### src/rtl/arbitro_memoria_pkg.sv
// ============================================================================
// Module   : arbitro_memoria_pkg
// Brief    : Shared types and constants for the program/data memory arbiter.
// Revision : 1.0 - initial release
// ============================================================================
`default_nettype none

package arbitro_memoria_pkg;

  // Transaction phases: grant decision, memory access, completion.
  typedef enum logic [1:0] {
    IDLE = 2'd0,
    ACC  = 2'd1,
    FIN  = 2'd2
  } estado_t;

  // Requester codes, also used as the round-robin history value.
  localparam logic CPU  = 1'b0;
  localparam logic HOST = 1'b1;

  // Round robin: on a tie the requester that was not served last wins.
  function automatic logic otro_solicitante(input logic ultimo);
    return ~ultimo;
  endfunction

endpackage

`default_nettype wire

### src/rtl/arbitro_memoria_if.sv
// ============================================================================
// Module   : arbitro_memoria_if
// Brief    : Core, loader and memory buses of the memory arbiter.
// Revision : 1.0 - initial release
// ============================================================================
`default_nettype none

interface arbitro_memoria_if #(
  parameter int ANCHO_DATOS = 16,
  parameter int ANCHO_DIR   = 4
);

  // Processor core port
  logic                   cpu_req;
  logic                   cpu_wr;
  logic [ANCHO_DIR-1:0]   cpu_dir;
  logic [ANCHO_DATOS-1:0] cpu_dato_w;
  logic [ANCHO_DATOS-1:0] cpu_dato_r;
  logic                   cpu_ack;
  logic                   cpu_espera;

  // Program loader port
  logic                   host_req;
  logic                   host_wr;
  logic [ANCHO_DIR-1:0]   host_dir;
  logic [ANCHO_DATOS-1:0] host_dato_w;
  logic [ANCHO_DATOS-1:0] host_dato_r;
  logic                   host_ack;

  // Memory instance port
  logic                   mem_oe;
  logic                   mem_we;
  logic [ANCHO_DIR-1:0]   mem_dir;
  logic [ANCHO_DATOS-1:0] mem_dato_w;
  logic [ANCHO_DATOS-1:0] mem_dato_r;

  // Arbiter side
  modport slave (
    input  cpu_req, cpu_wr, cpu_dir, cpu_dato_w,
    output cpu_dato_r, cpu_ack, cpu_espera,
    input  host_req, host_wr, host_dir, host_dato_w,
    output host_dato_r, host_ack,
    output mem_oe, mem_we, mem_dir, mem_dato_w,
    input  mem_dato_r
  );

  // Requesters and memory side
  modport master (
    output cpu_req, cpu_wr, cpu_dir, cpu_dato_w,
    input  cpu_dato_r, cpu_ack, cpu_espera,
    output host_req, host_wr, host_dir, host_dato_w,
    input  host_dato_r, host_ack,
    input  mem_oe, mem_we, mem_dir, mem_dato_w,
    output mem_dato_r
  );

endinterface

`default_nettype wire

### src/rtl/arbitro_rr2.sv
// ============================================================================
// Module   : arbitro_rr2
// Brief    : Two-way round-robin grant logic with load-mode mask on the core.
// Revision : 1.0 - initial release
// ============================================================================
`default_nettype none

module arbitro_rr2
  import arbitro_memoria_pkg::*;
(
  input  logic clk,
  input  logic rst,
  input  logic i_carga,       // load mode: core requests are masked
  input  logic i_habilitar,   // grant may be issued this cycle
  input  logic i_req_cpu,
  input  logic i_req_host,
  input  logic i_actualizar,  // transaction completes this cycle
  input  logic i_servido,     // requester of the completing transaction
  output logic o_concede,
  output logic o_ganador
);

  logic r_ultimo;
  logic w_eleg_cpu;
  logic w_eleg_host;

  assign w_eleg_cpu  = i_req_cpu & ~i_carga;
  assign w_eleg_host = i_req_host;

  // Pick the winner: a lone eligible requester, or the one not served last.
  always_comb begin
    o_concede = i_habilitar & (w_eleg_cpu | w_eleg_host);
    o_ganador = CPU;
    if (w_eleg_cpu && w_eleg_host) begin
      o_ganador = otro_solicitante(r_ultimo);
    end else if (w_eleg_host) begin
      o_ganador = HOST;
    end
  end

  // History starts at HOST so the core wins the first tie after reset.
  always_ff @(posedge clk or posedge rst) begin
    if (rst) begin
      r_ultimo <= HOST;
    end else if (i_actualizar) begin
      r_ultimo <= i_servido;
    end
  end

endmodule

`default_nettype wire

### src/rtl/arbitro_memoria.sv
// ============================================================================
// Module   : arbitro_memoria
// Brief    : Serialises core and loader accesses to the single program/data
//            memory as IDLE -> ACC -> FIN transactions.
// Revision : 1.0 - initial release
// ============================================================================
`default_nettype none

module arbitro_memoria
  import arbitro_memoria_pkg::*;
#(
  parameter int ANCHO_DATOS = 16,
  parameter int ANCHO_DIR   = 4
) (
  input  logic               Reloj,
  input  logic               Reiniciar,
  input  logic               Carga,
  arbitro_memoria_if.slave   bus
);

  estado_t                r_estado;
  estado_t                w_estado_sig;
  logic                   w_concede;
  logic                   w_ganador;
  logic                   w_en_idle;
  logic                   w_en_fin;

  logic                   r_servido;
  logic                   r_wr_lat;
  logic [ANCHO_DIR-1:0]   r_dir_lat;
  logic [ANCHO_DATOS-1:0] r_dato_lat;
  logic [ANCHO_DATOS-1:0] r_cpu_dato_r;
  logic [ANCHO_DATOS-1:0] r_host_dato_r;

  logic                   w_mem_oe;
  logic                   w_mem_we;
  logic                   w_cpu_ack;
  logic                   w_host_ack;

  assign w_en_idle = (r_estado == IDLE);
  assign w_en_fin  = (r_estado == FIN);

  arbitro_rr2 u_rr2 (
    .clk          (Reloj),
    .rst          (Reiniciar),
    .i_carga      (Carga),
    .i_habilitar  (w_en_idle),
    .i_req_cpu    (bus.cpu_req),
    .i_req_host   (bus.host_req),
    .i_actualizar (w_en_fin),
    .i_servido    (r_servido),
    .o_concede    (w_concede),
    .o_ganador    (w_ganador)
  );

  // Transaction state register; reset aborts any access in flight.
  always_ff @(posedge Reloj or posedge Reiniciar) begin
    if (Reiniciar) begin
      r_estado <= IDLE;
    end else begin
      r_estado <= w_estado_sig;
    end
  end

  // Next state plus memory strobes and acks decoded from the state only.
  always_comb begin
    w_estado_sig = r_estado;
    w_mem_oe     = 1'b0;
    w_mem_we     = 1'b0;
    w_cpu_ack    = 1'b0;
    w_host_ack   = 1'b0;
    case (r_estado)
      IDLE: begin
        if (w_concede) begin
          w_estado_sig = ACC;
        end
      end
      ACC: begin
        w_mem_oe     = ~r_wr_lat;
        w_mem_we     = r_wr_lat;
        w_estado_sig = FIN;
      end
      FIN: begin
        w_cpu_ack    = (r_servido == CPU);
        w_host_ack   = (r_servido == HOST);
        w_estado_sig = IDLE;
      end
      default: begin
        w_estado_sig = IDLE;
      end
    endcase
  end

  // Latch the winner's command at grant so later input changes are ignored.
  always_ff @(posedge Reloj or posedge Reiniciar) begin
    if (Reiniciar) begin
      r_servido  <= CPU;
      r_wr_lat   <= 1'b0;
      r_dir_lat  <= '0;
      r_dato_lat <= '0;
    end else if (w_en_idle && w_concede) begin
      r_servido <= w_ganador;
      if (w_ganador == CPU) begin
        r_wr_lat   <= bus.cpu_wr;
        r_dir_lat  <= bus.cpu_dir;
        r_dato_lat <= bus.cpu_dato_w;
      end else begin
        r_wr_lat   <= bus.host_wr;
        r_dir_lat  <= bus.host_dir;
        r_dato_lat <= bus.host_dato_w;
      end
    end
  end

  // Capture read data for the served requester at the end of ACC.
  always_ff @(posedge Reloj or posedge Reiniciar) begin
    if (Reiniciar) begin
      r_cpu_dato_r  <= '0;
      r_host_dato_r <= '0;
    end else if ((r_estado == ACC) && !r_wr_lat) begin
      if (r_servido == CPU) begin
        r_cpu_dato_r <= bus.mem_dato_r;
      end else begin
        r_host_dato_r <= bus.mem_dato_r;
      end
    end
  end

  assign bus.mem_oe      = w_mem_oe;
  assign bus.mem_we      = w_mem_we;
  assign bus.mem_dir     = r_dir_lat;
  assign bus.mem_dato_w  = r_dato_lat;
  assign bus.cpu_ack     = w_cpu_ack;
  assign bus.host_ack    = w_host_ack;
  assign bus.cpu_dato_r  = r_cpu_dato_r;
  assign bus.host_dato_r = r_host_dato_r;
  assign bus.cpu_espera  = Carga | (bus.cpu_req & ~w_cpu_ack);

endmodule

`default_nettype wire

### src/flat_wrapper.sv
// flat-port wrapper written by rule: the top's interface ports become plain ports
module arbitro_memoria_flat import arbitro_memoria_pkg::*;
#(
  parameter int ANCHO_DATOS = 16,
  parameter int ANCHO_DIR   = 4
)
  (Reloj, Reiniciar, Carga, bus_cpu_req, bus_cpu_wr, bus_cpu_dir, bus_cpu_dato_w, bus_cpu_dato_r, bus_cpu_ack, bus_cpu_espera, bus_host_req, bus_host_wr, bus_host_dir, bus_host_dato_w, bus_host_dato_r, bus_host_ack, bus_mem_oe, bus_mem_we, bus_mem_dir, bus_mem_dato_w, bus_mem_dato_r);
  arbitro_memoria_if #(.ANCHO_DATOS(ANCHO_DATOS), .ANCHO_DIR(ANCHO_DIR)) bus_i ();
  input  logic Reloj;
  input  logic Reiniciar;
  input  logic Carga;
  input wire logic [$bits(bus_i.cpu_req)-1:0] bus_cpu_req;
  input wire logic [$bits(bus_i.cpu_wr)-1:0] bus_cpu_wr;
  input wire logic [$bits(bus_i.cpu_dir)-1:0] bus_cpu_dir;
  input wire logic [$bits(bus_i.cpu_dato_w)-1:0] bus_cpu_dato_w;
  output wire logic [$bits(bus_i.cpu_dato_r)-1:0] bus_cpu_dato_r;
  output wire logic [$bits(bus_i.cpu_ack)-1:0] bus_cpu_ack;
  output wire logic [$bits(bus_i.cpu_espera)-1:0] bus_cpu_espera;
  input wire logic [$bits(bus_i.host_req)-1:0] bus_host_req;
  input wire logic [$bits(bus_i.host_wr)-1:0] bus_host_wr;
  input wire logic [$bits(bus_i.host_dir)-1:0] bus_host_dir;
  input wire logic [$bits(bus_i.host_dato_w)-1:0] bus_host_dato_w;
  output wire logic [$bits(bus_i.host_dato_r)-1:0] bus_host_dato_r;
  output wire logic [$bits(bus_i.host_ack)-1:0] bus_host_ack;
  output wire logic [$bits(bus_i.mem_oe)-1:0] bus_mem_oe;
  output wire logic [$bits(bus_i.mem_we)-1:0] bus_mem_we;
  output wire logic [$bits(bus_i.mem_dir)-1:0] bus_mem_dir;
  output wire logic [$bits(bus_i.mem_dato_w)-1:0] bus_mem_dato_w;
  input wire logic [$bits(bus_i.mem_dato_r)-1:0] bus_mem_dato_r;
  assign bus_i.cpu_req = bus_cpu_req;
  assign bus_i.cpu_wr = bus_cpu_wr;
  assign bus_i.cpu_dir = bus_cpu_dir;
  assign bus_i.cpu_dato_w = bus_cpu_dato_w;
  assign bus_cpu_dato_r = bus_i.cpu_dato_r;
  assign bus_cpu_ack = bus_i.cpu_ack;
  assign bus_cpu_espera = bus_i.cpu_espera;
  assign bus_i.host_req = bus_host_req;
  assign bus_i.host_wr = bus_host_wr;
  assign bus_i.host_dir = bus_host_dir;
  assign bus_i.host_dato_w = bus_host_dato_w;
  assign bus_host_dato_r = bus_i.host_dato_r;
  assign bus_host_ack = bus_i.host_ack;
  assign bus_mem_oe = bus_i.mem_oe;
  assign bus_mem_we = bus_i.mem_we;
  assign bus_mem_dir = bus_i.mem_dir;
  assign bus_mem_dato_w = bus_i.mem_dato_w;
  assign bus_i.mem_dato_r = bus_mem_dato_r;
  arbitro_memoria #(.ANCHO_DATOS(ANCHO_DATOS), .ANCHO_DIR(ANCHO_DIR)) u_core (.Reloj(Reloj), .Reiniciar(Reiniciar), .Carga(Carga), .bus(bus_i));
endmodule
### config.mk
export PLATFORM = asap7
export DESIGN_NAME = arbitro_memoria_flat
export DESIGN_NICKNAME = d
export VERILOG_FILES = /design/src/rtl/arbitro_memoria_pkg.sv /design/src/rtl/arbitro_memoria_if.sv /design/src/rtl/arbitro_rr2.sv /design/src/rtl/arbitro_memoria.sv /design/src/flat_wrapper.sv
export SDC_FILE = /design/constraint.sdc
export NUM_CORES = 1
export LEC_CHECK = 0
export BUFFER_PORTS_ARGS = -buffer_cell BUFx2_ASAP7_75t_R
export CAP_MARGIN = 20
export CORE_MARGIN = 1
export CORE_UTILIZATION = 47
export CORNER = BC
export DETAILED_ROUTE_END_ITERATION = 6
export PLACE_DENSITY = 0.79
export SLEW_MARGIN = 25
export SYNTH_ARGS = -nofsm -noshare
export SYNTH_HDL_FRONTEND = slang
export SYNTH_HIERARCHICAL = 1
export SYNTH_MINIMUM_KEEP_SIZE = 0
export SYNTH_SLANG_ARGS = --single-unit
export TNS_END_PERCENT = 100
### constraint.sdc
# times in ps, capacitances in fF
create_clock -name Reloj -period 220 [get_ports Reloj]
set_input_delay 11 -clock Reloj [delete_from_list [all_inputs] [get_ports Reloj]]
set_output_delay 11 -clock Reloj [all_outputs]
set_load 5 [all_outputs]
==> results of run 1 <==
-- power groups by stage --
| stage | combinational (mW) | clock, mW | sequential, mW |
|---|---|---|---|
| 2_1_floorplan | 1.00 | 0 | 0.855 |
| 3_3_place_gp | 1.27 | 0 | 0.855 |
| 3_5_place_dp | 1.28 | 0 | 0.858 |
| 4_1_cts | 1.34 | 0.345 | 0.845 |
| 5_1_grt | 1.40 | 0.359 | 0.855 |
| 6_report | 1.34 | 0.347 | 0.844 |
-- area by class of cell --
type                       count  area, um^2
sequential                    57       21.61
tap                           70       2.041
tie                           57       2.493
multi-input combinational    146       15.97
timing repair buffer         177       13.11
clock buffer                  15       1.881
fill                         473       29.86
inverter                      98       4.389
-- worst paths after layout --
path	from	endpoint	slack [ps]	cells past startpoint
max in group asynchronous	Reiniciar	u_core/bus.mem_dato_w[7]$_DFFE_PP0P_	133	5
min in group asynchronous	Reiniciar	u_core/u_rr2/r_ultimo$_DFFE_PP1P_	8	6
hold / removal	bus_mem_dato_r[12]	u_core/bus.cpu_dato_r[12]$_DFFE_PP0P_	1	4
setup / recovery	u_core/r_estado[0]$_DFFE_PP0P_	bus_mem_we	10	5
hold reg to reg	u_core/bus.cpu_dato_r[0]$_DFFE_PP0P_	u_core/bus.cpu_dato_r[0]$_DFFE_PP0P_	39	1
setup reg to reg	u_core/r_estado[1]$_DFFE_PP0P_	u_core/bus.cpu_dato_r[10]$_DFFE_PP0P_	38	5
-- state kept, by name, summed over array words and instances, names as in the netlist --
name                    count
u_core/u_rr2/r_ultimo       1
u_core/r_servido            1
u_core/bus.cpu_dato_r      16
u_core/bus.mem_dato_w      16
u_core/bus.host_dato_r     16
u_core/r_wr_lat             1
u_core/bus.mem_dir          4
u_core/r_estado             2
-- kinds of logic (layout without fill, tap and decap cells) --
kind of cell | after synthesis | after routing
other | 2 | 57
AOI/OAI and AO/OA | 79 | 79
buffers and inverters | 123 | 290
and+or+nand+nor | 67 | 67
DFF | 57 | 57
-- worst min-delay path: stages --
cell     delay, ps
BUFx2           12
INVx1            5
AND5x1          25
AOI21x1          7
-- placed cells by master, fill, tap and decap left out, drive strengths merged --
| cell | n |
|---|---|
| OR3 | 1 |
| AND5 | 16 |
| AND2 | 4 |
| INV | 98 |
| DFFASRHQN | 57 |
| NAND2 | 22 |
| AND4 | 1 |
| BUF | 192 |
| OA21 | 18 |
| OR2 | 1 |
| TIEHI | 57 |
| OA211 | 21 |
| AO21 | 3 |
| OR4 | 1 |
| OR5 | 16 |
| NOR2 | 1 |
| AND3 | 3 |
| NAND3 | 1 |
| AOI21 | 37 |
-- layer usage --
layer / track usage (%) / wire [um]
M7: 0 / 0
M6: 0 / 0
M3: 18.76 / 502
M5: 3.256 / 46
M2: 18.00 / 315
M4: 4.997 / 146
-- metrics by stage --
| step | utilization, % | area, um^2 | setup slack (ps) | instances |
|---|---|---|---|---|
| after global routing | 67.31 | 61.48 | 0.5400 | 620 |
| after CTS | 67.28 | 61.45 | 6.108 | 620 |
| after global placement | 61.55 | 56.22 | 41.51 | 559 |
| after detailed placement | 61.55 | 56.22 | 39.68 | 559 |
| after floorplan | - | 46.71 | 0.3134 | 383 |
| final | 67.31 | 61.48 | 10.21 | 620 |
-- repair_timing --
| action | 4_1_cts | 5_1_grt |
|---|---|---|
| hold buffers | 46 | 0 |
| setup endpoints to repair | 0 | 2 |
| gates resized for setup | 0 | 2 |
| hold endpoints to repair | 40 | 0 |
==> metrics.yaml, run 1 <==
power:
  seqPwrFrac_pct: 33.3
  p_sw_share_pct: 42.84
  switching_power_mw: 1.086
  leakage_nw: 29.82
  vdd_drop_max_v: 0.01236
  power_density_mw_per_mm2: 41240
  fin_total_pwr_mw: 2.535
  clockPowerShare_pct: 13.7
  p_int_mw: 1.449
  comb_power_share_pct: 53.0
global_route:
  grt_pass1_vias: 3623
  globalRouteOverflowTotal: 0
  grt_use_total_pct: 9.170
  grt_max_degree: 33
  grt_pass1_wl_mm: 1.613
timing:
  worstMarginPinSlew_ps: 117.3
  tns_ps: 0
  max_slew_margin_pct: 63.34
  drv_slew: 0
  fmax_mhz: 4767
  setup_viol: 0
  finalHoldViolations: 0
  final.min_clock_period_ps: 209.8
  hold_slack_ps: 1.445
  fin_crit_sh_pct: 95.36
  rsz0062_at_grt: "false"
  fin_worst_skew_ps: 2.701
synthesis:
  synth_top_area_share_pct: 48.77
  yosysMostFrequentCell: "INVx1"
  avgSynthCellArea_um2: 0.1351
  yosys-top-cells-area: "DFFASRHQNx1 (49%), AOI21x1 (9.7%), INVx1 (9.3%)"
  netlist_area_um2: 44.31
  synthTopCellsByCount: "INVx1 (94), DFFASRHQNx1 (57), AOI21x1 (37)"
  ys_ff_latch: 57
  synthArstFlopShare_pct: 100.0
  synth_fa_ha_area_share_pct: 0
  synth_top_area_cell: "DFFASRHQNx1"
  synth_xor_xnor_area_share_pct: 0
  synth_simple_gate_area_share_pct: 16.03
  synth_warnings: 34
  ys.flop_type: "DFFASRHQNx1"
  synthCells: 328
  yosys.cell_types.count: 27
  synth_compound_area_share_pct: 20.01
  yosysSeqAreaShare_pct: 48.77
  synth_comb_area_leader: "compound AO/OA/AOI/OAI gates"
clock_network:
  cts_buffers: 9
  h-tree-depth: 3
  cts_setup_buffers: 0
  clock_latency_ps: 43
  clk_pin_slew_ps: 22
  root_buffer: "BUFx2"
  cts_tree: "built"
  max-clock-path-buffers: 2
  clock_sinks: 57
outcome:
  status: "finished, final reports clean"
hold_path:
  hp-class: "in2reg"
run:
  drv_cap: 0
critical_path:
  start_kind: "register"
  cpPeakStageDelay_ps: 44
  endpoint_kind: "output port"
  worstPathArrival_ps: 199
  critPathTopFamily: "buffers and inverters"
  crit_required_ps: 209
  path_cells: "BUFx5 > INVx1 > BUFx3 > AND3x1 > BUFx2"
  crit_buf_inv: 4
  crit_fanout: 21
  critPathSlowestCell: "DFFASRHQNx1"
  path_class: "reg2out"
die:
  row_count: 35
  start_util_pct: 48.51
  die_h_um: 11.71
  die-area_um2: 137.1
  die_width_um: 11.71
  io_pins: 120
  core_area_um2: 91.34
place:
  place_congestion: 0.5459
  portBuffers: 119
  hpwl_um: 757.7
layout:
  num_antenna_cells: 0
  drive_gt1_share_pct: 44.00
  syn2layout_area_growth_pct: 38.76
  nets: 609
detailed_routing:
  vias_per_cell: 6.016
  first_pass_iters: 6
  routed_wl_mm: 1.011
  vias: 3730
  drc: 0
  post_drt_wl_per_cell_um: 1.631
  drt_iter0_drc: 178
  ant_nets: 0
Note: power is estimated with default switching activity, not from simulation.
==> run 2: changes to the inputs <==
--- a/config.mk
+++ b/config.mk
@@ -8,14 +8,12 @@
 export BUFFER_PORTS_ARGS = -buffer_cell BUFx2_ASAP7_75t_R
 export CAP_MARGIN = 20
 export CORE_MARGIN = 1
-export CORE_UTILIZATION = 47
+export CORE_UTILIZATION = 46
 export CORNER = BC
 export DETAILED_ROUTE_END_ITERATION = 6
-export PLACE_DENSITY = 0.79
+export PLACE_DENSITY = 0.78
 export SLEW_MARGIN = 25
 export SYNTH_ARGS = -nofsm -noshare
 export SYNTH_HDL_FRONTEND = slang
-export SYNTH_HIERARCHICAL = 1
-export SYNTH_MINIMUM_KEEP_SIZE = 0
 export SYNTH_SLANG_ARGS = --single-unit
 export TNS_END_PERCENT = 100
==> run 2 against run 1 <==
Synthesized area shrank 5.5%. Clock-buffer cell count is the same. Via count shrank 4.2%. Sequential cell count is the same. Critical path depth is the same. First-iteration DRC count shrank 43%. Non-clock buffer count grew 45. Sequential share of layout area shrank 0.81 points. Utilization grew 2.8 points. Setup slack gained 19 ps. Critical path type unchanged. Largest cell class unchanged. Largest power group unchanged.
==> metrics.yaml, run 2 <==
outcome:
  status: "finished, final reports clean"  # unchanged
global_route:
  grt_max_degree: 58  # was 33
  globalRouteOverflowTotal: 0  # unchanged
  grt_use_total_pct: 9.132  # was 9.170%
  grt_pass1_wl_mm: 1.600  # was 1.613 mm
  grt_pass1_vias: 3517  # was 3623
detailed_routing:
  post_drt_wl_per_cell_um: 1.478  # was 1.631 um
  routed_wl_um: 958  # was 1.011 mm
  drt_iter0_drc: 102  # was 178
  ant_nets: 0  # unchanged
  vias: 3574  # was 3730
  first_pass_iters: 2  # was 6
  vias_per_cell: 5.515  # was 6.016
  drc: 0  # unchanged
timing:
  final.setup.worst_slack_ps: 29.00  # was 10.21 ps
  fin_crit_sh_pct: 86.82  # was 95.36%
  finalHoldViolations: 0  # unchanged
  final.min_clock_period_ps: 191.0  # was 209.8 ps
  tns_ps: 0  # unchanged
  drv_slew: 0  # unchanged
  fmax_mhz: 5236  # was 4767 MHz
  max_slew_margin_pct: 71.20  # was 63.34%
  rsz0062_at_grt: "false"  # unchanged
  setup_viol: 0  # unchanged
  worstMarginPinSlew_ps: 92.15  # was 117.3 ps
  fin_worst_skew_ps: 4.113  # was 2.701 ps
synthesis:
  ys_ff_latch: 57  # unchanged
  yosysMostFrequentCell: "INVx1"  # unchanged
  ys.flop_type: "DFFASRHQNx1"  # unchanged
  synthTopCellsByCount: "INVx1 (83), DFFASRHQNx1 (57), NAND2x1 (54)"  # was INVx1 (94), DFFASRHQNx1 (57), AOI21x1 (37)
  synth_top_area_cell: "DFFASRHQNx1"  # unchanged
  synthArstFlopShare_pct: 100.0  # unchanged
  synth_warnings: 1  # was 34
  yosysSeqAreaShare_pct: 51.62  # was 48.77%
  synth_top_area_share_pct: 51.62  # was 48.77%
  netlist_area_um2: 41.86  # was 44.31 um^2
  yosys-top-cells-area: "DFFASRHQNx1 (52%), NAND2x1 (11%), INVx1 (8.7%)"  # was DFFASRHQNx1 (49%), AOI21x1 (9.7%), INVx1 (9.3%)
  avgSynthCellArea_um2: 0.1395  # was 0.1351 um^2
  synthCells: 300  # was 328
  yosys.cell_types.count: 17  # was 27
critical_path:
  r2r_start: "u_core.r_estado[1]$_DFFE_PP0P_"  # was u_core/r_estado[1]$_DFFE_PP0P_
  worstPathArrival_ps: 180  # was 199 ps
  cp_num_cells: 5  # unchanged
  critPathCapture: "bus_cpu_espera"  # was bus_mem_we
  ff2ff_setup_slack_ps: 30  # was 38 ps
  endpoint_kind: "output port"  # unchanged
  worstRegToRegCells: 5  # unchanged
  path_cells: "INVx3 > AND3x1 > INVx1 > AO21x1 > BUFx2"  # was BUFx5 > INVx1 > BUFx3 > AND3x1 > BUFx2
  critPathSlowestCell: "DFFASRHQNx1"  # unchanged
  critPathTopFamily: "flip-flops"  # was buffers and inverters
  crit_required_ps: 209  # about the same
  crit_buf_inv: 3  # was 4
  startpoint: "u_core.r_estado[1]$_DFFE_PP0P_"  # was u_core/r_estado[0]$_DFFE_PP0P_
  path_class: "reg2out"  # unchanged
  cpPeakStageDelay_ps: 56  # was 44 ps
  reg2reg_to: "u_core.bus.host_dato_r[4]$_DFFE_PP0P_"  # was u_core/bus.cpu_dato_r[10]$_DFFE_PP0P_
  crit_fanout: 5  # was 21
  start_kind: "register"  # unchanged
layout:
  drive_gt1_share_pct: 51.56  # was 44.00%
  fin_area_um2: 62.93  # was 61.48 um^2
  final_common_cell: "BUFx2"  # unchanged
  final_cell_mix: "BUFx2 (228), INVx1 (83), DFFASRHQNx1 (57), TIEHIx1 (57), NAND2x1 (54)"  # was BUFx2 (174), INVx1 (94), DFFASRHQNx1 (57), TIEHIx1 (57), AOI21x1 (37)
  num_antenna_cells: 0  # unchanged
  utilization_pct: 70.06  # was 67.31%
  fill_cells: 449  # was 473
  nets: 636  # was 609
  syn2layout_area_growth_pct: 50.33  # was 38.76%
power:
  p_int_mw: 1.504  # was 1.449 mW
  fin_total_pwr_mw: 2.571  # was 2.535 mW
  power_density_mw_per_mm2: 40860  # was 41240 mW/mm^2
  comb_power_share_pct: 54.6  # was 53.0%
  clockPowerShare_pct: 11.5  # was 13.7%
  leakage_nw: 30.15  # was 29.82 nW
  switching_power_mw: 1.067  # was 1.086 mW
  p_sw_share_pct: 41.50  # was 42.84%
  seqPwrFrac_pct: 34.0  # was 33.3%
  vdd_drop_max_v: 0.01229  # was 0.01236 V
clock_network:
  clk_pin_slew_ps: 22  # about the same
  cts_buffers: 9  # unchanged
  clock_latency_ps: 44  # was 43 ps
  root_buffer: "BUFx2"  # unchanged
  cts_tree: "built"  # unchanged
  clock_sinks: 57  # unchanged
  max-clock-path-buffers: 2  # unchanged
  h-tree-depth: 3  # unchanged
  cts_resized: 0  # unchanged
die:
  core_area_um2: 89.81  # was 91.34 um^2
  die_h_um: 11.54  # was 11.71 um
  io_pins: 120  # unchanged
  die-area_um2: 133.1  # was 137.1 um^2
  row_count: 35  # unchanged
  start_util_pct: 46.61  # was 48.51%
  die_width_um: 11.54  # was 11.71 um
place:
  portBuffers: 119  # unchanged
  pre_cts_slack_ps: 35.23  # was 39.68 ps
  place_congestion: 0.5230  # was 0.5459
  dpl-instance-area_um2: 54.27  # was 56.22 um^2
  hpwl_um: 637.6  # was 757.7 um
run:
  drv_cap: 0  # unchanged
hold_path:
  hp-class: "in2reg"  # unchanged
## run 2: changes by cell type after synthesis, sizes merged, moves of 9 or more
cell | previous run | this run
OR5 | 16 | 0
NAND2 | 22 | 54
AOI21 | 37 | 0
INV | 98 | 84
AND5 | 16 | 0
AOI22 | 0 | 21
OA21 | 18 | 32
BUF | 25 | 16
## run 2: cell families after synthesis
kind of cell           Yosys count  synth area share [%]
DFF                             57                 51.62
other                            1                0.1045
and+or+nand+nor                 63                 13.31
buffers and inverters          100                 12.47
AOI/OAI and AO/OA               79                 22.50
## run 2: how the worst min path moves through the flow
stage / startpoint / endpoint / slack [ps] / cells past startpoint
after detailed placement: bus_mem_dato_r[0] / u_core.bus.cpu_dato_r[0]$_DFFE_PP0P_ / 29 / 2
after global routing: bus_mem_dato_r[13] / u_core.bus.host_dato_r[13]$_DFFE_PP0P_ / 2 / 4
after floorplan: bus_mem_dato_r[2] / u_core.bus.cpu_dato_r[2]$_DFFE_PP0P_ / 16 / 1
final: bus_mem_dato_r[15] / u_core.bus.cpu_dato_r[15]$_DFFE_PP0P_ / 4 / 4
after CTS: Reiniciar / u_core.bus.cpu_dato_r[13]$_DFFE_PP0P_ / 0.4 / 4
after global placement: bus_mem_dato_r[5] / u_core.bus.host_dato_r[5]$_DFFE_PP0P_ / 29 / 2
## run 2: timing repair
| action | CTS | global route |
|---|---|---|
| setup buffers | 0 | 0 |
| hold buffers | 96 | 1 |
| endpoints found under the setup margin | 0 | 0 |
| endpoints found under the hold margin | 110 | 3 |
## run 2: per-layer routing
| metal | vias to the layer above | track usage, % | wire [um] |
|---|---|---|---|
| M7 | - | 0 | 0 |
| M6 | 0 | 0 | 0 |
| M5 | 0 | 3.809 | 54 |
| M4 | 61 | 4.066 | 107 |
| M3 | 235 | 18.14 | 458 |
| M2 | 1856 | 18.95 | 337 |
| M1 | 1422 | - | - |
## run 2: worst register-to-register path, delay by kind of cell, from the launching register on
| family | cells | stage delay [ps] |
|---|---|---|
| AO/OA/AOI/OAI | 1 | 17 |
| buffers and inverters | 2 | 41 |
| flip-flops | 1 | 56 |
| AND/OR/NAND/NOR | 2 | 64 |
## run 2: cell type report
| type | instances | area (um^2) | share of cell area (%) |
|---|---|---|---|
| inverters | 84 | 3.703 | 5.885 |
| repair buffers | 222 | 16.50 | 26.23 |
| flip-flops and latches | 57 | 21.61 | 34.34 |
| tie cells | 57 | 2.493 | 3.962 |
| multi-input cells | 142 | 14.99 | 23.82 |
| clock buffers | 15 | 1.516 | 2.410 |
| well taps | 70 | 2.041 | 3.244 |
| clock inverters | 1 | 0.07290 | 0.1158 |
## run 2: per-stage QoR
| stage | hold WS (ps) | instances |
|---|---|---|
| final | 4.301 | 648 |
| after global routing | 1.628 | 648 |
| after CTS | 0.3917 | 647 |
| after detailed placement | 28.72 | 535 |
| after global placement | 28.97 | 535 |
| after floorplan | 15.88 | 356 |
## run 2: power by group through the flow
stage / registers [mW] / logic, mW / clock network [mW]
after global placement: 0.882 / 1.26 / 0
after detailed placement: 0.883 / 1.28 / 0
after CTS: 0.872 / 1.40 / 0.298
after floorplan: 0.864 / 0.998 / 0
final: 0.873 / 1.40 / 0.295
after global routing: 0.886 / 1.46 / 0.310
==> run 3: changes to the inputs <==
--- a/config.mk
+++ b/config.mk
@@ -5,10 +5,11 @@
 export SDC_FILE = /design/constraint.sdc
 export NUM_CORES = 1
 export LEC_CHECK = 0
+export ABC_AREA = 1
 export BUFFER_PORTS_ARGS = -buffer_cell BUFx2_ASAP7_75t_R
 export CAP_MARGIN = 20
 export CORE_MARGIN = 1
-export CORE_UTILIZATION = 46
+export CORE_UTILIZATION = 47
 export CORNER = BC
 export DETAILED_ROUTE_END_ITERATION = 6
 export PLACE_DENSITY = 0.78
==> run 3 against run 2 <==
Largest power group unchanged. Synthesized cell count rose by 7.7%. Routed wire length rose by 19%. Via count rose by 11%.
==> metrics.yaml, run 3 <==
detailed_routing:
  vias_per_cell: 5.681  # was 5.515
  first_pass_iters: 4  # was 2
  dr_wl_m4_um: 158  # was 107 um
  routed-wl-m3_um: 571  # was 458 um
  post_drt_wl_per_cell_um: 1.630  # was 1.478 um
  drt_iter0_drc: 76  # was 102
  routedLengthm2_um: 359  # was 337 um
  routed_wl_mm: 1.141  # was 958 um
  ant_nets: 0  # unchanged
  drc: 0  # unchanged
  vias: 3977  # was 3574
hold_path:
  hp-class: "in2reg"  # unchanged
  whs_path_depth: 5  # was 4
  min_delay_worst_endpoint: "u_core.bus.mem_dir[3]$_DFFE_PP0P_"  # was u_core.bus.cpu_dato_r[15]$_DFFE_PP0P_
  min-delay-start: "bus_cpu_dir[3]"  # was bus_mem_dato_r[15]
critical_path:
  reg2reg_to: "u_core.bus.mem_dato_w[12]$_DFFE_PP0P_"  # was u_core.bus.host_dato_r[4]$_DFFE_PP0P_
  r2r_start: "u_core.r_estado[0]$_DFFE_PP0P_"  # was u_core.r_estado[1]$_DFFE_PP0P_
  ff2ff_setup_slack_ps: 18  # was 30 ps
  worstRegToRegCells: 6  # was 5
  worstPathArrival_ps: 206  # was 180 ps
  start_kind: "register"  # unchanged
  crit_required_ps: 209  # about the same
  endpoint_kind: "output port"  # unchanged
  path_class: "reg2out"  # unchanged
  crit_fanout: 33  # was 5
synthesis:
  synth_comb_area_leader: "compound AO/OA/AOI/OAI gates"  # unchanged
  synth_warnings: 1  # unchanged
  synth_compound_area_share_pct: 27.21  # was 22.50%
  synth_fa_ha_area_share_pct: 0  # unchanged
  synth_top_area_cell: "DFFASRHQNx1"  # unchanged
  synthArstFlopShare_pct: 100.0  # unchanged
  yosysSeqAreaShare_pct: 45.27  # was 51.62%
  yosys-top-cells-area: "DFFASRHQNx1 (45%), AOI21x1 (16%), OAI21x1 (11%)"  # was DFFASRHQNx1 (52%), NAND2x1 (11%), INVx1 (8.7%)
  ys_ff_latch: 57  # unchanged
  synth_top_area_share_pct: 45.27  # was 51.62%
  synth_xor_xnor_area_share_pct: 0  # unchanged
  synthTopCellsByCount: "AOI21x1 (66), DFFASRHQNx1 (57), INVx1 (55)"  # was INVx1 (83), DFFASRHQNx1 (57), NAND2x1 (54)
  netlist_area_um2: 47.74  # was 41.86 um^2
  avgSynthCellArea_um2: 0.1478  # was 0.1395 um^2
  synthCells: 323  # was 300
  yosys.cell_types.count: 19  # was 17
  ys.flop_type: "DFFASRHQNx1"  # unchanged
  synth_simple_gate_area_share_pct: 12.46  # was 13.31%
  yosysMostFrequentCell: "AOI21x1"  # was INVx1
layout:
  final_common_cell: "BUFx2"  # unchanged
  syn2layout_area_growth_pct: 45.66  # was 50.33%
  multi_input_area_um2: 18.94  # was 14.99 um^2
  final_cell_mix: "BUFx2 (250), AOI21x1 (66), DFFASRHQNx1 (57), TIEHIx1 (57), INVx1 (54)"  # was BUFx2 (228), INVx1 (83), DFFASRHQNx1 (57), TIEHIx1 (57), NAND2x1 (54)
  num_antenna_cells: 0  # unchanged
  nets: 684  # was 636
  finalNonFillerCells: 700  # was 648
  drive_gt1_share_pct: 50.16  # was 51.56%
  fill_cells: 438  # was 449
  seq_area_um2: 21.61  # unchanged
clock_network:
  max-clock-path-buffers: 2  # unchanged
  clock_sinks: 57  # unchanged
  cts_tree: "built"  # unchanged
  root_buffer: "BUFx2"  # unchanged
  clk_pin_slew_ps: 21  # was 22 ps
  clock_latency_ps: 44  # about the same
  cts_buffers: 9  # unchanged
  h-tree-depth: 3  # unchanged
die:
  die_h_um: 12.08  # was 11.54 um
  die-area_um2: 145.9  # was 133.1 um^2
  io_pins: 120  # unchanged
  start_util_pct: 47.57  # was 46.61%
  die_width_um: 12.08  # was 11.54 um
  core_area_um2: 100.3  # was 89.81 um^2
  row_count: 37  # was 35
global_route:
  grt_use_total_pct: 10.16  # was 9.132%
  grt_pass1_wl_mm: 1.918  # was 1.600 mm
  grt_max_degree: 36  # was 58
  grt_pass1_vias: 4061  # was 3517
  globalRouteOverflowTotal: 0  # unchanged
run:
  drv_cap: 0  # unchanged
timing:
  drv_slew: 0  # unchanged
  worstMarginPinSlew_ps: 116.8  # was 92.15 ps
  hold_slack_ps: 3.539  # was 4.301 ps
  fin_worst_skew_ps: 2.896  # was 4.113 ps
  fmax_mhz: 4606  # was 5236 MHz
  fin_crit_sh_pct: 98.69  # was 86.82%
  setup_viol: 0  # unchanged
  max_slew_margin_pct: 63.51  # was 71.20%
  finalHoldViolations: 0  # unchanged
  final.min_clock_period_ps: 217.1  # was 191.0 ps
  final.setup.worst_slack_ps: 2.888  # was 29.00 ps
power:
  vdd_drop_max_v: 0.01406  # was 0.01229 V
  fin_total_pwr_mw: 2.718  # was 2.571 mW
  power_density_mw_per_mm2: 39090  # was 40860 mW/mm^2
  leakage_nw: 32.60  # was 30.15 nW
place:
  hpwl_um: 738.1  # was 637.6 um
  dp_cells: 563  # was 535
  portBuffers: 119  # unchanged
  pre_cts_slack_ps: 39.65  # was 35.23 ps
  place_congestion: 0.5429  # was 0.5230
outcome:
  status: "finished, final reports clean"  # unchanged
run 3: cell count changes in the layout (fill, tap and decap cells not counted), moves of 20 or more:
cell / delta
NAND2x2: +20
INVx1: -29
AOI21x1: +66
OA211x2: -21
AOI22x1: -21
OAI21x1: +43
BUFx2: +22
INVx2: +24
OA21x2: -31
NAND2x1: -50
NOR2x1: +24
run 3: logic make-up (layout without fill, tap and decap cells):
group / Yosys count / after routing
AOI/OAI and AO/OA: 112 / 112
buffers and inverters: 99 / 346
DFF: 57 / 57
other: 1 / 57
and+or+nand+nor: 54 / 54
run 3: layer usage:
metal / vias to the layer above / GRT usage [%] / part of all wire (%)
M5: 0 / 3.941 / 4.6
M1: 1528 / - / -
M4: 63 / 4.782 / 14
M2: 2096 / 20.46 / 31
M7: - / 0 / 0
M6: 0 / 0 / 0
M3: 290 / 20.80 / 50
run 3: timing repair:
item | in CTS | in global routing
hold buffers | 117 | 4
hold endpoints to repair | 85 | 4
setup buffers | 0 | 0
gates resized for setup | 0 | 4
endpoints found under the setup margin | 0 | 1
run 3: critical path, stage by stage, from the launching register on:
cell	delay [ps]
DFFASRHQNx1	60
INVx2	14
AND3x1	21
BUFx8	25
BUFx6f	23
run 3: how the worst max path moves through the flow:
stage,startpoint,to,slack [ps],cells after the start
CTS,u_core.r_estado[0]$_DFFE_PP0P_,bus_mem_oe,3,4
finish,u_core.r_estado[0]$_DFFE_PP0P_,bus_mem_oe,3,4
global route,u_core.r_estado[0]$_DFFE_PP0P_,bus_mem_oe,-0.07,4
floorplan,Reiniciar,u_core.u_rr2.r_ultimo$_DFFE_PP1P_,58,1
detailed placement,u_core.r_estado[0]$_DFFE_PP0P_,u_core.bus.mem_dato_w[12]$_DFFE_PP0P_,40,5
global placement,u_core.r_estado[0]$_DFFE_PP0P_,u_core.bus.mem_dato_w[10]$_DFFE_PP0P_,43,5
run 3: final cells by class:
class                   count  share of cell area (%)
clock buffers              16                   2.663
inverters                  79                   5.557
multi-input cells         166                   27.24
flip-flops and latches     57                   31.08
well taps                  74                   3.103
tie cells                  57                   3.586
repair buffers            251                   26.78
run 3: stage by stage:
step / setup TNS [ps] / util [%] / cell area, um^2
2_1_floorplan: 0 / - / 50.18
3_3_place_gp: 0 / 58.56 / 58.76
3_5_place_dp: 0 / 58.56 / 58.76
4_1_cts: 0 / 68.90 / 69.14
5_1_grt: -0.06718 / 69.30 / 69.53
6_report: 0 / 69.30 / 69.53
run 3: power breakdown:
group	internal (mW)	total (mW)	leakage [nW]	switching [mW]
clock	0.197	0.339	1.47	0.142
sequential	0.675	0.771	6.88	0.0968
combinational	0.571	1.61	24.2	1.04
